**src/rtl/zephyr_core.sv**
```systemverilog
// zephyr_core: multicycle fetch/decode/execute controller for the zephyr CPU.
// Contains the register file, the ALU and the instruction register. Talks to a
// unified instruction/data memory over a REQ/ACK handshake, so the memory may
// stretch any transaction with wait states.
//
// Ports:
//   CLK        in   1       rising-edge clock
//   RESET      in   1       asynchronous, active-high reset
//   MEM_REQ    out  1       memory request, held until MEM_ACK is sampled high
//   MEM_WE     out  1       1 = write, 0 = read (valid while MEM_REQ)
//   MEM_ADDR   out  ADDR_W  memory address (stable while MEM_REQ)
//   MEM_WDATA  out  DATA_W  store data (valid while MEM_REQ && MEM_WE)
//   MEM_RDATA  in   DATA_W  read data, sampled on the edge where MEM_REQ && MEM_ACK
//   MEM_ACK    in   1       transaction completion, ignored while MEM_REQ is low
//   RETIRE     out  1       one-cycle pulse after an instruction completes
//   DBG_PC     out  ADDR_W  current program counter
//   FLAG_Z     out  1       last ALU result was zero
//   FLAG_C     out  1       last ALU carry (ADD) / no-borrow (SUB), 0 after AND/XOR
//   HALTED     out  1       core is parked in HALT
//
// Instruction word: [DATA_W-1:DATA_W-2] opcode, next SEL_W bits RD, low ADDR_W
// bits memory address (LOAD/STR); ALU ops use [SEL_W+1:2] as RS and [1:0] as FN.
//
// Optional feature macro: ZEPHYR_HALT_EN. When defined, a NOP whose low
// DATA_W-2 bits are all ones halts the core until RESET. When undefined that
// encoding is an ordinary NOP and HALTED is tied low.
module zephyr_core #(
  parameter int ADDR_W = 4,
  parameter int DATA_W = 8,
  parameter int NREG   = 4
) (
  input  logic              CLK,
  input  logic              RESET,
  output logic              MEM_REQ,
  output logic              MEM_WE,
  output logic [ADDR_W-1:0] MEM_ADDR,
  output logic [DATA_W-1:0] MEM_WDATA,
  input  logic [DATA_W-1:0] MEM_RDATA,
  input  logic              MEM_ACK,
  output logic              RETIRE,
  output logic [ADDR_W-1:0] DBG_PC,
  output logic              FLAG_Z,
  output logic              FLAG_C,
  output logic              HALTED
);

  localparam int SEL_W = $clog2(NREG);

  localparam logic [1:0] OP_NOP  = 2'b00;
  localparam logic [1:0] OP_LOAD = 2'b01;
  localparam logic [1:0] OP_STR  = 2'b10;
  localparam logic [1:0] OP_ALU  = 2'b11;

  typedef enum logic [2:0] {
    S_FETCH,
    S_DECODE,
    S_EXECUTE,
    S_MEM,
    S_WB,
    S_HALT
  } state_t;

  state_t              state_q, state_d;
  logic [ADDR_W-1:0]   pc_q, pc_d;
  logic [DATA_W-1:0]   ir_q, ir_d;
  logic [1:0]          op_q, op_d;
  logic [SEL_W-1:0]    rd_q, rd_d;
  logic [SEL_W-1:0]    rs_q, rs_d;
  logic [1:0]          fn_q, fn_d;
  logic [ADDR_W-1:0]   addr_q, addr_d;
  logic [DATA_W-1:0]   ldata_q, ldata_d;
  logic [DATA_W-1:0]   regs_q [NREG];
  logic [DATA_W-1:0]   regs_d [NREG];
  logic                flag_z_q, flag_z_d;
  logic                flag_c_q, flag_c_d;
  logic                mem_req_q, mem_req_d;
  logic                mem_we_q, mem_we_d;
  logic [ADDR_W-1:0]   mem_addr_q, mem_addr_d;
  logic [DATA_W-1:0]   mem_wdata_q, mem_wdata_d;
  logic                retire_q, retire_d;

  logic [ADDR_W-1:0]   pc_inc;
  logic [DATA_W:0]     alu_res;
  logic                halt_now;

  // Result in the low DATA_W bits, carry / no-borrow in the top bit.
  // SUB is a + ~b + 1, so the carry-out is 1 exactly when no borrow occurs.
  function automatic logic [DATA_W:0] alu_f(input logic [DATA_W-1:0] a,
                                            input logic [DATA_W-1:0] b,
                                            input logic [1:0]        fn);
    logic [DATA_W:0] r;
    case (fn)
      2'b00:   r = {1'b0, a} + {1'b0, b};
      2'b01:   r = {1'b0, a} + {1'b0, ~b} + {{DATA_W{1'b0}}, 1'b1};
      2'b10:   r = {1'b0, a & b};
      default: r = {1'b0, a ^ b};
    endcase
    return r;
  endfunction

  assign pc_inc  = pc_q + ADDR_W'(1);
  assign alu_res = alu_f(regs_q[rd_q], regs_q[rs_q], fn_q);

`ifdef ZEPHYR_HALT_EN
  logic halted_q, halted_d;

  // IR still holds the instruction during EXECUTE, so decode HALT straight from it.
  assign halt_now = (op_q == OP_NOP) && (&ir_q[DATA_W-3:0]);
  assign halted_d = halted_q || ((state_q == S_EXECUTE) && halt_now);

  always_ff @(posedge CLK or posedge RESET) begin
    if (RESET) halted_q <= 1'b0;
    else       halted_q <= halted_d;
  end

  assign HALTED = halted_q;
`else
  assign halt_now = 1'b0;
  assign HALTED   = 1'b0;
`endif

  always_comb begin
    state_d     = state_q;
    pc_d        = pc_q;
    ir_d        = ir_q;
    op_d        = op_q;
    rd_d        = rd_q;
    rs_d        = rs_q;
    fn_d        = fn_q;
    addr_d      = addr_q;
    ldata_d     = ldata_q;
    regs_d      = regs_q;
    flag_z_d    = flag_z_q;
    flag_c_d    = flag_c_q;
    mem_req_d   = mem_req_q;
    mem_we_d    = mem_we_q;
    mem_addr_d  = mem_addr_q;
    mem_wdata_d = mem_wdata_q;
    retire_d    = 1'b0;

    case (state_q)
      S_FETCH: begin
        if (!mem_req_q) begin
          // Only reached straight out of reset; every other entry into
          // FETCH already raises the request for the next PC.
          mem_req_d  = 1'b1;
          mem_we_d   = 1'b0;
          mem_addr_d = pc_q;
        end else if (MEM_ACK) begin
          ir_d      = MEM_RDATA;
          mem_req_d = 1'b0;
          state_d   = S_DECODE;
        end
      end

      S_DECODE: begin
        op_d    = ir_q[DATA_W-1 -: 2];
        rd_d    = ir_q[DATA_W-3 -: SEL_W];
        rs_d    = ir_q[SEL_W+1:2];
        fn_d    = ir_q[1:0];
        addr_d  = ir_q[ADDR_W-1:0];
        state_d = S_EXECUTE;
      end

      S_EXECUTE: begin
        case (op_q)
          OP_LOAD: begin
            mem_req_d  = 1'b1;
            mem_we_d   = 1'b0;
            mem_addr_d = addr_q;
            state_d    = S_MEM;
          end
          OP_STR: begin
            mem_req_d   = 1'b1;
            mem_we_d    = 1'b1;
            mem_addr_d  = addr_q;
            mem_wdata_d = regs_q[rd_q];
            state_d     = S_MEM;
          end
          default: begin
            retire_d = 1'b1;
            if (halt_now) begin
              state_d = S_HALT;
            end else begin
              if (op_q == OP_ALU) begin
                regs_d[rd_q] = alu_res[DATA_W-1:0];
                flag_z_d     = (alu_res[DATA_W-1:0] == '0);
                flag_c_d     = alu_res[DATA_W];
              end
              pc_d       = pc_inc;
              mem_req_d  = 1'b1;
              mem_we_d   = 1'b0;
              mem_addr_d = pc_inc;
              state_d    = S_FETCH;
            end
          end
        endcase
      end

      S_MEM: begin
        if (MEM_ACK) begin
          if (mem_we_q) begin
            // Store done: go straight into the next fetch, keeping REQ high.
            pc_d       = pc_inc;
            retire_d   = 1'b1;
            mem_we_d   = 1'b0;
            mem_addr_d = pc_inc;
            state_d    = S_FETCH;
          end else begin
            ldata_d   = MEM_RDATA;
            mem_req_d = 1'b0;
            state_d   = S_WB;
          end
        end
      end

      S_WB: begin
        regs_d[rd_q] = ldata_q;
        pc_d         = pc_inc;
        retire_d     = 1'b1;
        mem_req_d    = 1'b1;
        mem_we_d     = 1'b0;
        mem_addr_d   = pc_inc;
        state_d      = S_FETCH;
      end

      S_HALT: begin
        state_d = S_HALT;
      end

      default: begin
        state_d = S_FETCH;
      end
    endcase
  end

  always_ff @(posedge CLK or posedge RESET) begin
    if (RESET) begin
      state_q     <= S_FETCH;
      pc_q        <= '0;
      ir_q        <= '0;
      op_q        <= '0;
      rd_q        <= '0;
      rs_q        <= '0;
      fn_q        <= '0;
      addr_q      <= '0;
      ldata_q     <= '0;
      for (int i = 0; i < NREG; i++) regs_q[i] <= '0;
      flag_z_q    <= 1'b0;
      flag_c_q    <= 1'b0;
      mem_req_q   <= 1'b0;
      mem_we_q    <= 1'b0;
      mem_addr_q  <= '0;
      mem_wdata_q <= '0;
      retire_q    <= 1'b0;
    end else begin
      state_q     <= state_d;
      pc_q        <= pc_d;
      ir_q        <= ir_d;
      op_q        <= op_d;
      rd_q        <= rd_d;
      rs_q        <= rs_d;
      fn_q        <= fn_d;
      addr_q      <= addr_d;
      ldata_q     <= ldata_d;
      regs_q      <= regs_d;
      flag_z_q    <= flag_z_d;
      flag_c_q    <= flag_c_d;
      mem_req_q   <= mem_req_d;
      mem_we_q    <= mem_we_d;
      mem_addr_q  <= mem_addr_d;
      mem_wdata_q <= mem_wdata_d;
      retire_q    <= retire_d;
    end
  end

  assign MEM_REQ   = mem_req_q;
  assign MEM_WE    = mem_we_q;
  assign MEM_ADDR  = mem_addr_q;
  assign MEM_WDATA = mem_wdata_q;
  assign RETIRE    = retire_q;
  assign DBG_PC    = pc_q;
  assign FLAG_Z    = flag_z_q;
  assign FLAG_C    = flag_c_q;

endmodule
```
**config.mk**
```make
export PLATFORM = ihp-sg13g2
export DESIGN_NAME = zephyr_core
export DESIGN_NICKNAME = d
export VERILOG_FILES = /design/src/rtl/zephyr_core.sv
export SDC_FILE = /design/constraint.sdc
export NUM_CORES = 1
export LEC_CHECK = 0
export BUFFER_PORTS_ARGS = -buffer_cell sg13g2_buf_4
export CORE_MARGIN = 25
export CORE_UTILIZATION = 29
export CTS_CLUSTER_DIAMETER = 30
export DETAILED_ROUTE_END_ITERATION = 10
export REMOVE_ABC_BUFFERS = 1
export SKIP_LAST_GASP = 1
export SLEW_MARGIN = 20
export SYNTH_ARGS = -nofsm -noshare
export SYNTH_HDL_FRONTEND = slang
export SYNTH_SLANG_ARGS = --single-unit
```
**constraint.sdc**
```tcl
create_clock -name CLK -period 2.3 [get_ports CLK]
set_input_delay 0.46 -clock CLK [delete_from_list [all_inputs] [get_ports CLK]]
set_output_delay 0.46 -clock CLK [all_outputs]
set_load 0.02 [all_outputs]
```
==> impl_metrics.ini, run 1 <==
[outcome]
status = finished, violations left
failed_checks = max-fanout violations

[setup_path]
cp_slowest_cell = mux4_1
rrSetupSlack_ns = 0.16
cp.arrival_ns = 2.31
reg2reg_from = rd_q[0]
crit_path_cell_trace = mux4_1 -> buf_1 -> nand2b_2 -> a221oi_1 -> buf_1 -> o21ai_1 -> o21ai_1 -> or4_1 -> nand4_1 -> or4_1 -> o21ai_1
start_kind = flip-flop
crit_path_end_kind = flip-flop
critical_path_class = reg2reg
crit_required_ns = 2.47
crit_path_frequent_cell = o21ai_1
crit_start = rd_q[0]
reg2reg_to = FLAG_Z
worst_r2r_path_depth = 11
crit_path_max_incr_delay_ns = 0.32
crit_fanout = 7

[route]
wl_um = 17200
routed_via_density = 6.93
drc = 0
wl_per_cell_um = 31.1
ant_nets = 0
metal2Wirelength_um = 8950
route.metal3.wl_um = 7670
first_pass_iters = 4
vias = 3839
wl_metal4_um = 595
drt_iter0_drc = 199

[power_and_ir_drop]
leakagePower_nw = 1290
power_density_nw_per_um2 = 721
vdd_drop_max_mv = 28.2
p_total_mw = 7.28

[layout]
layout_common_cells = dfrbpq_1, mux2_1, buf_1
fin_cells = 554
fin_area_um2 = 10100
finalNetCount = 567
areaGrowthSynthToFinish_pct = 13.7
multi_input_area_um2 = 4450
diodes = 0
final_common_cell = dfrbpq_1
ff_latch_area_um2 = 3920
num-fill-cells = 1855
drive_gt1_share_pct = 11.6
final_util_pct = 34.0

[sta]
rsz0062_at_grt = false
finalHoldViolations = 0
final.min_clock_period_ns = 2.14
fin_skew_ns = 0.00620
fin_setup_tns_ns = 0
tightest_slew_ns = 0.503
fin_ws_ns = 0.156
setup_viol = 0
maxSlewViolCount = 0
drv_fanout = 1
hold-worst-slack_ns = 0.291
period_share_pct = 93.2
slew-limit-headroom_pct = 79.9
max_freq_ghz = 0.466

[synth]
yosys.cell_types.count = 39
synth-seq-area-share_pct = 44.2
yosys_warnings = 1
syn_avg_cell_area_um2 = 18.1
syn_area_um2 = 8870
yosys.area.top_type = dfrbpq_1
synth_top_area_share_pct = 44.2
synth-seq-cells = 80
synthTopCellsByArea = dfrbpq_1, mux2_1, mux4_1
synthCells = 491

[die]
row_count = 45
initial_core_util_pct = 29.9
die_h_um = 225
tapCellCount = 0
core_area_um2 = 29600
num_io_pins = 33
die_w_um = 225
dieArea_um2 = 50600

[placed_design]
dp_hpwl_um = 13700
placed_area_um2 = 9290
port_buffers = 31
dpl_worst_slack_ns = 0.0519
dpl.cell_count = 532
globalplace.congestion = 0.469

[global_route]
use_metal4_pct = 0
grt_usage_pct = 4.60
grt_pass1_vias = 3969
grt_pass1_wl_um = 26900
grtUsagemetal2_pct = 11.2
metal3_usage_pct = 7.55
grt_max_degree = 17
antenna_found_initial = 0
busiest_layer = Metal2
grt-ovfl-total = 0

[min_path]
worst_hold_path_type = reg2reg
min_from = ir_q[7]
whs_path_depth = 2
min_to = op_q[1]

[clocking]
cts_inserted_buffers = 17
clock-sinks = 80
holdBufCountCts = 0
cts_root_buf = buf_8
clk_latency_ns = 0.30
clk_pin_slew_ns = 0.03
clockBufferDepth = 2
h-tree-depth = 4
tritoncts = done

[job]
maxCapViolCount = 0
==> cells in the mapped netlist (all sizes together) <==
cell / n
nor2: 41
a21oi: 21
nand3: 12
and4: 1
nand2b: 12
and2: 12
o21ai: 42
and3: 1
mux4: 16
buf: 38
tielo: 1
a21o: 7
nor3: 7
or2: 7
or4: 5
a221oi: 13
a22oi: 12
or3: 1
nand2: 39
xnor2: 11
nand4: 1
inv: 20
xor2: 2
nor2b: 8
mux2: 71
nor4: 6
nand3b: 4
dfrbpq: 80
==> logic make-up (layout without fill, tap and decap cells) <==
family,after synthesis,in the layout,synth area share (%)
simple gates,157,157,15.4
compound gates,95,95,11.1
mux,87,87,21.4
flops,80,80,44.2
buf+inv,58,121,5.63
xor+xnor,13,13,2.13
other cells,1,1,0.0818
==> how the worst max path moves through the flow <==
stage	endpoint	slack [ns]	cells after the start
after global routing	regs_q[22]	0.01	11
after CTS	regs_q[22]	0.06	10
final	FLAG_Z	0.16	11
after global placement	regs_q[6]	0.08	10
after detailed placement	regs_q[22]	0.05	10
after floorplan	regs_q[7]	0.12	9
==> critical path, delay by kind of cell, from the launching register on <==
family / cells / cell delay [ns]
and+or+nand+nor: 4 / 0.62
AOI/OAI and AO/OA: 4 / 0.57
muxes: 1 / 0.32
buffers and inverters: 2 / 0.29
DFF: 1 / 0.22
==> registers in the layout, indices dropped and copies added, names as in the netlist, 2 cells and up <==
signal / cells
MEM_ADDR: 4
ir_q: 8
rs_q: 2
regs_q: 32
rd_q: 2
ldata_q: 8
op_q: 2
state_q: 3
MEM_WDATA: 8
DBG_PC: 4
==> power breakdown <==
group / internal [mW] / switching (mW) / total [mW]
clock: 1.04 / 0.441 / 1.48
combinational: 1.41 / 1.43 / 2.84
sequential: 2.64 / 0.313 / 2.95
total: 5.09 / 2.18 / 7.28
==> final cells by class <==
| cell class | instances | share of cell area, % |
|---|---|---|
| multi-input cells | 352 | 44.1 |
| flip-flops and latches | 80 | 38.9 |
| repair buffers | 84 | 8.45 |
| clock buffers | 17 | 7.43 |
| inverters | 20 | 1.08 |
| tie cells | 1 | 0.0719 |
==> routing by layer <==
layer | share of wire [%] | up-vias
Metal1 | - | 1952
Metal2 | 52 | 1778
Metal3 | 45 | 109
Metal4 | 3.5 | 0
Metal5 | 0 | -
==> repair_timing <==
item                       in CTS  in global routing
setup buffers                   0                  5
setup endpoints to repair       0                 15
gates resized for setup         0                  5
(Power assumes the default switching activity.)
==> run 2, diff against run 1 <==
- CORE_UTILIZATION: 29 -> 43
- clock period: 2.3 -> 2.4 ns (I/O delays scaled with it)
==> run 2 against run 1 <==
Against the previous run: the flow still finishes with violations (max-fanout violations); critical endpoint unchanged; first-iteration DRC count grew 28%; design area down 0.50%; fmax shrank 2.8%; setup slack better by 0.038 ns; wire length shrank 1.6%; critical path type unchanged; die area is 26% lower; clock-buffer cell count did not move; cell count is 1.3% lower; largest cell class unchanged.
==> impl_metrics.ini, run 2 (synthesized netlist as in run 1, its figures left out) <==
[layout]
layout_common_cells = dfrbpq_1, mux2_1, o21ai_1
fin_cells = 547
regMostFlops = regs_q
largest_reg_flops = 32
fin_area_um2 = 10000
drive_gt1_share_pct = 11.7
finalNetCount = 560
areaGrowthSynthToFinish_pct = 13.2
diodes = 0
final_common_cell = dfrbpq_1

[sta]
hold-worst-slack_ns = 0.286
maxSlewViolCount = 0
fin_skew_ns = 0.00627
drv_fanout = 1
rsz0062_at_grt = false
finalHoldViolations = 0
final.min_clock_period_ns = 2.21
fin_setup_tns_ns = 0
tightest_slew_ns = 0.531
period_share_pct = 91.9
slew-limit-headroom_pct = 78.8
max_freq_ghz = 0.453
setup_viol = 0

[route]
vias = 3843
wl_um = 16900
drt_iter0_drc = 255
drc = 0
ant_nets = 0
first_pass_iters = 4
routed_via_density = 7.03
wl_per_cell_um = 31.0

[clocking]
cts_inserted_buffers = 17
cts_root_buf = buf_8
clk_latency_ns = 0.30
clockBufferDepth = 2
holdBufCountCts = 0
tritoncts = done
h-tree-depth = 4
clk_pin_slew_ns = 0.03
clock-sinks = 80

[die]
die_w_um = 194
die_h_um = 194
core_area_um2 = 20000
row_count = 37
num_io_pins = 33
initial_core_util_pct = 44.3
dieArea_um2 = 37500
tapCellCount = 0

[min_path]
worst_hold_path_type = reg2reg
whs_path_depth = 2

[setup_path]
crit_path_max_incr_delay_ns = 0.34
crit_start = rs_q[0]
reg2reg_to = FLAG_Z
reg2reg_from = rs_q[0]
cp.arrival_ns = 2.36
crit_path_frequent_cell = nand2_1
cp_slowest_cell = mux4_1
start_kind = flip-flop
crit_path_cell_trace = buf_2 -> mux4_1 -> nand2_1 -> nand2_1 -> nor3_2 -> a21o_1 -> mux2_1 -> nand4_1 -> or4_1 -> o21ai_1
crit_end = FLAG_Z
rrSetupSlack_ns = 0.19
critical_path_class = reg2reg
crit_path_end_kind = flip-flop
crit_fanout = 7
worst_r2r_path_depth = 10
crit_required_ns = 2.56

[power_and_ir_drop]
p_total_mw = 6.96
leakagePower_nw = 688
power_density_nw_per_um2 = 693
vdd_drop_max_mv = 6.01

[global_route]
antenna_found_initial = 0
grt_pass1_wl_um = 26700
grt_max_degree = 17
grt-ovfl-total = 0
grt_usage_pct = 6.30
grt_pass1_vias = 3922

[placed_design]
dpl.cell_count = 526
placed_area_um2 = 9240
port_buffers = 31
globalplace.congestion = 0.482
dp_hpwl_um = 13100

[outcome]
failed_checks = max-fanout violations
status = finished, violations left

[job]
maxCapViolCount = 0
run 2: changes by cell type in the layout (fill, tap and decap cells not counted), sizes merged:
cell and delta:
buf -7
run 2: final cells by class:
type | count | area, µm²
fill | 1118 | 9970
sequential | 80 | 3920
multi-input combinational | 352 | 4450
timing repair buffer | 77 | 804
clock buffer | 17 | 749
inverter | 20 | 109
tie | 1 | 7.26
run 2: worst max-delay path, delay by kind of cell, from the launching register on:
| family | cells | cell delay [ns] |
|---|---|---|
| mux | 2 | 0.45 |
| compound gates | 2 | 0.27 |
| simple gates | 5 | 0.82 |
| flops | 1 | 0.28 |
| buf+inv | 1 | 0.24 |
run 2: worst min-delay path by stage:
stage               startpoint   endpoint  slack (ns)
floorplan              ir_q[1]  addr_q[1]        0.26
finish                 ir_q[7]    op_q[1]        0.29
global placement       ir_q[1]  addr_q[1]        0.27
CTS                    ir_q[7]    op_q[1]        0.29
detailed placement     ir_q[7]    op_q[1]        0.28
global route           ir_q[7]    op_q[1]        0.29
run 2: timing repair:
action                     CTS  global route
pin swaps                    0             4
setup buffers                0             4
setup endpoints to repair    1             5
resized for setup            2             2
run 2: metrics by stage:
| step | setup WS (ns) | utilization (%) |
|---|---|---|
| after floorplan | 0.223 | - |
| after global placement | 0.0705 | 46.2 |
| after detailed placement | 0.0173 | 46.2 |
| after CTS | 0.0660 | 49.9 |
| after global routing | 0.0200 | 50.2 |
| final | 0.194 | 50.2 |
run 2: power breakdown:
part / total (mW) / switching (mW) / internal, mW
sequential: 2.82 / 0.290 / 2.53
combinational: 2.72 / 1.38 / 1.34
clock: 1.42 / 0.426 / 0.996
run 2: per-layer routing:
layer	up-vias	routed length, µm	GRT usage, %
Metal1	1944	-	-
Metal3	88	7560	10.2
Metal2	1811	8990	15.6
Metal4	0	385	0.0120
Metal5	-	0	0
==> run 3, diff against run 2 <==
- ABC_AREA: unset -> 1
- CELL_PAD_IN_SITES_DETAIL_PLACEMENT: unset -> 1
- CELL_PAD_IN_SITES_GLOBAL_PLACEMENT: unset -> 1
- PLACE_DENSITY_LB_ADDON: unset -> 0.1
- clock period: 2.4 -> 1.8 ns (I/O delays scaled with it)
==> run 3 against run 2 <==
Against the previous run: setup slack lost 0.44 ns; critical endpoint is now regs_q[31]; critical path depth grew 12; synthesized area shrank 5.7%; register-to-register slack lost 0.44 ns; flip-flop and latch count is the same; core utilization grew 6.9 points; clock-buffer cell count is the same; the flow finishes with violations (max-fanout violations, negative setup slack); global-route usage grew 1.5 points.
==> impl_metrics.ini, run 3 <==
[global_route]
grt_max_degree = 17
antenna_found_initial = 0
grt_pass1_wl_um = 32000
grt-ovfl-total = 0
grt_pass1_vias = 4820
grt_usage_pct = 7.79

[route]
metal2Wirelength_um = 11100
drc = 0
vias = 4640
drt_iter0_drc = 302
wl_um = 20800
ant_nets = 0
route.metal3.wl_um = 8810
first_pass_iters = 4
wl_metal4_um = 876
routed_via_density = 5.93
wl_per_cell_um = 26.5

[placed_design]
port_buffers = 31
globalplace.congestion = 0.489
dp_hpwl_um = 15600

[setup_path]
crit_required_ns = 1.98
cpLargestDelayFamily = simple AND/OR/NAND/NOR gates
path_buf_inv = 3
crit_path_cell_trace = buf_1 -> buf_1 -> nand2_2 -> o21ai_1 -> nor2_2 -> xnor2_1 -> o21ai_1 -> nand2_2 -> nand2_2 -> nand2_2 -> nand2_2 -> nand2_2 -> nand2_2 -> nand2_2 -> nand2_2 -> nand2_2 -> nor2b_2 -> nor2b_2 -> nand3_1 -> buf_4 -> nand2_1 -> nand2_1
critical_path_class = reg2reg
crit_path_max_incr_delay_ns = 0.25
cp_slowest_cell = dfrbpq_2
crit_path_frequent_cell = nand2_2
crit_path_end_kind = flip-flop
reg2reg_from = rd_q[1]
crit_start = rd_q[1]
cp.arrival_ns = 2.23
crit_fanout = 5
start_kind = flip-flop

[clocking]
clockBufferDepth = 2
clock-sinks = 80
cts_inserted_buffers = 17
h-tree-depth = 4
cts_root_buf = buf_8
clk_latency_ns = 0.30
clk_pin_slew_ns = 0.03
tritoncts = done
holdBufCountCts = 0

[synth]
syn_area_um2 = 8360
synth_common_cells = nand2_1, inv_1, dfrbpq_1
synthFlopType = dfrbpq_1
yosys.area.top_type = dfrbpq_1
synthTopCellsByArea = dfrbpq_1, nand2_1, nand3_1
yosys_warnings = 1
synth-seq-cells = 80
yosysMostFrequentCell = nand2_1
yosys.cell_types.count = 34
synth-seq-area-share_pct = 46.9
synthCells = 597
synth_top_area_share_pct = 46.9
syn_avg_cell_area_um2 = 14.0

[die]
die_h_um = 189
initial_core_util_pct = 44.3
core_area_um2 = 18900
row_count = 36
dieArea_um2 = 35900
die_w_um = 189
tapCellCount = 0
num_io_pins = 33

[min_path]
min_from = MEM_RDATA[2]
worst_hold_path_type = in2reg

[sta]
tightest_slew_ns = 0.555
fin_skew_ns = 0.00419
slew-limit-headroom_pct = 77.9
setup_viol = 28
fin_setup_tns_ns = -5.13
final.min_clock_period_ns = 2.05
period_share_pct = 114
finalHoldViolations = 0
max_freq_ghz = 0.488
fin_ws_ns = -0.250
maxSlewViolCount = 0
rsz0062_at_grt = true
drv_fanout = 1

[outcome]
status = finished, violations left
failed_checks = max-fanout violations, negative setup slack

[layout]
drive_gt1_share_pct = 16.2
final_common_cell = buf_1
layout_common_cells = buf_1, inv_1, dfrbpq_1
regMostFlops = regs_q
areaGrowthSynthToFinish_pct = 28.8
diodes = 0
finalNetCount = 795
largest_reg_flops = 32
final_util_pct = 57.1

[job]
maxCapViolCount = 0
==> run 3: through the flow <==
stage | hold WS, ns | worst slack [ns] | area, µm² | instances
floorplan | 0.266 | -0.156 | 8120 | 578
global placement | 0.278 | -0.0819 | 9570 | 725
detailed placement | 0.280 | -0.185 | 9570 | 725
CTS | 0.233 | -0.120 | 10600 | 769
global route | 0.231 | -0.456 | 10800 | 782
finish | 0.256 | -0.250 | 10800 | 782
==> run 3: worst paths after layout <==
kind | slack, ns | end | cells past startpoint
max in group asynchronous | 0.89 | ldata_q[5] | 4
setup / recovery | -0.25 | regs_q[31] | 22
setup reg to reg | -0.25 | regs_q[31] | 22
min in group asynchronous | 0.51 | regs_q[18] | 2
hold / removal | 0.26 | ir_q[2] | 3
hold reg to reg | 0.29 | ldata_q[3] | 2
==> run 3: cell type report <==
class                   count  area [µm²]
flip-flops and latches     80        3920
multi-input cells         411        3780
clock buffers              17         749
repair buffers            187        1800
fillers                  1339        8110
tie cells                   1        7.26
inverters                  86         504
==> run 3: routing by layer <==
metal   share of wire (%)  vias up  global-route usage [%]
Metal3                 42      124                    12.1
Metal1                  -     2404                       -
Metal4                4.2        0                   0.234
Metal2                 53     2112                    19.7
Metal5                  0        -                       0
==> run 3: kinds of logic after synthesis <==
| kind of cell | Yosys count | synth area share (%) |
|---|---|---|
| xor+xnor | 11 | 1.91 |
| simple gates | 273 | 27.3 |
| mux | 3 | 0.651 |
| buf+inv | 105 | 8.72 |
| compound gates | 124 | 14.5 |
| other cells | 1 | 0.0868 |
| flops | 80 | 46.9 |
==> run 3: worst reg2reg max path, stage by stage (launching register included) <==
cell	delay (ns)
dfrbpq_2	0.25
buf_1	0.11
buf_1	0.08
nand2_2	0.07
o21ai_1	0.12
nor2_2	0.07
xnor2_1	0.15
o21ai_1	0.16
nand2_2	0.09
nand2_2	0.05
nand2_2	0.06
nand2_2	0.04
nand2_2	0.06
nand2_2	0.04
nand2_2	0.07
nand2_2	0.05
nand2_2	0.05
nor2b_2	0.09
nor2b_2	0.06
nand3_1	0.07
buf_4	0.11
nand2_1	0.04
nand2_1	0.04
==> run 3: timing repair <==
item	in CTS	in global routing
endpoints found under the setup margin	22	33
setup buffers	28	17
gates resized for setup	13	21
pin swaps	13	18
Power of run 3 is not shown: default switching activity piles up to over one toggle a cycle in this logic, so the estimate is an artifact.
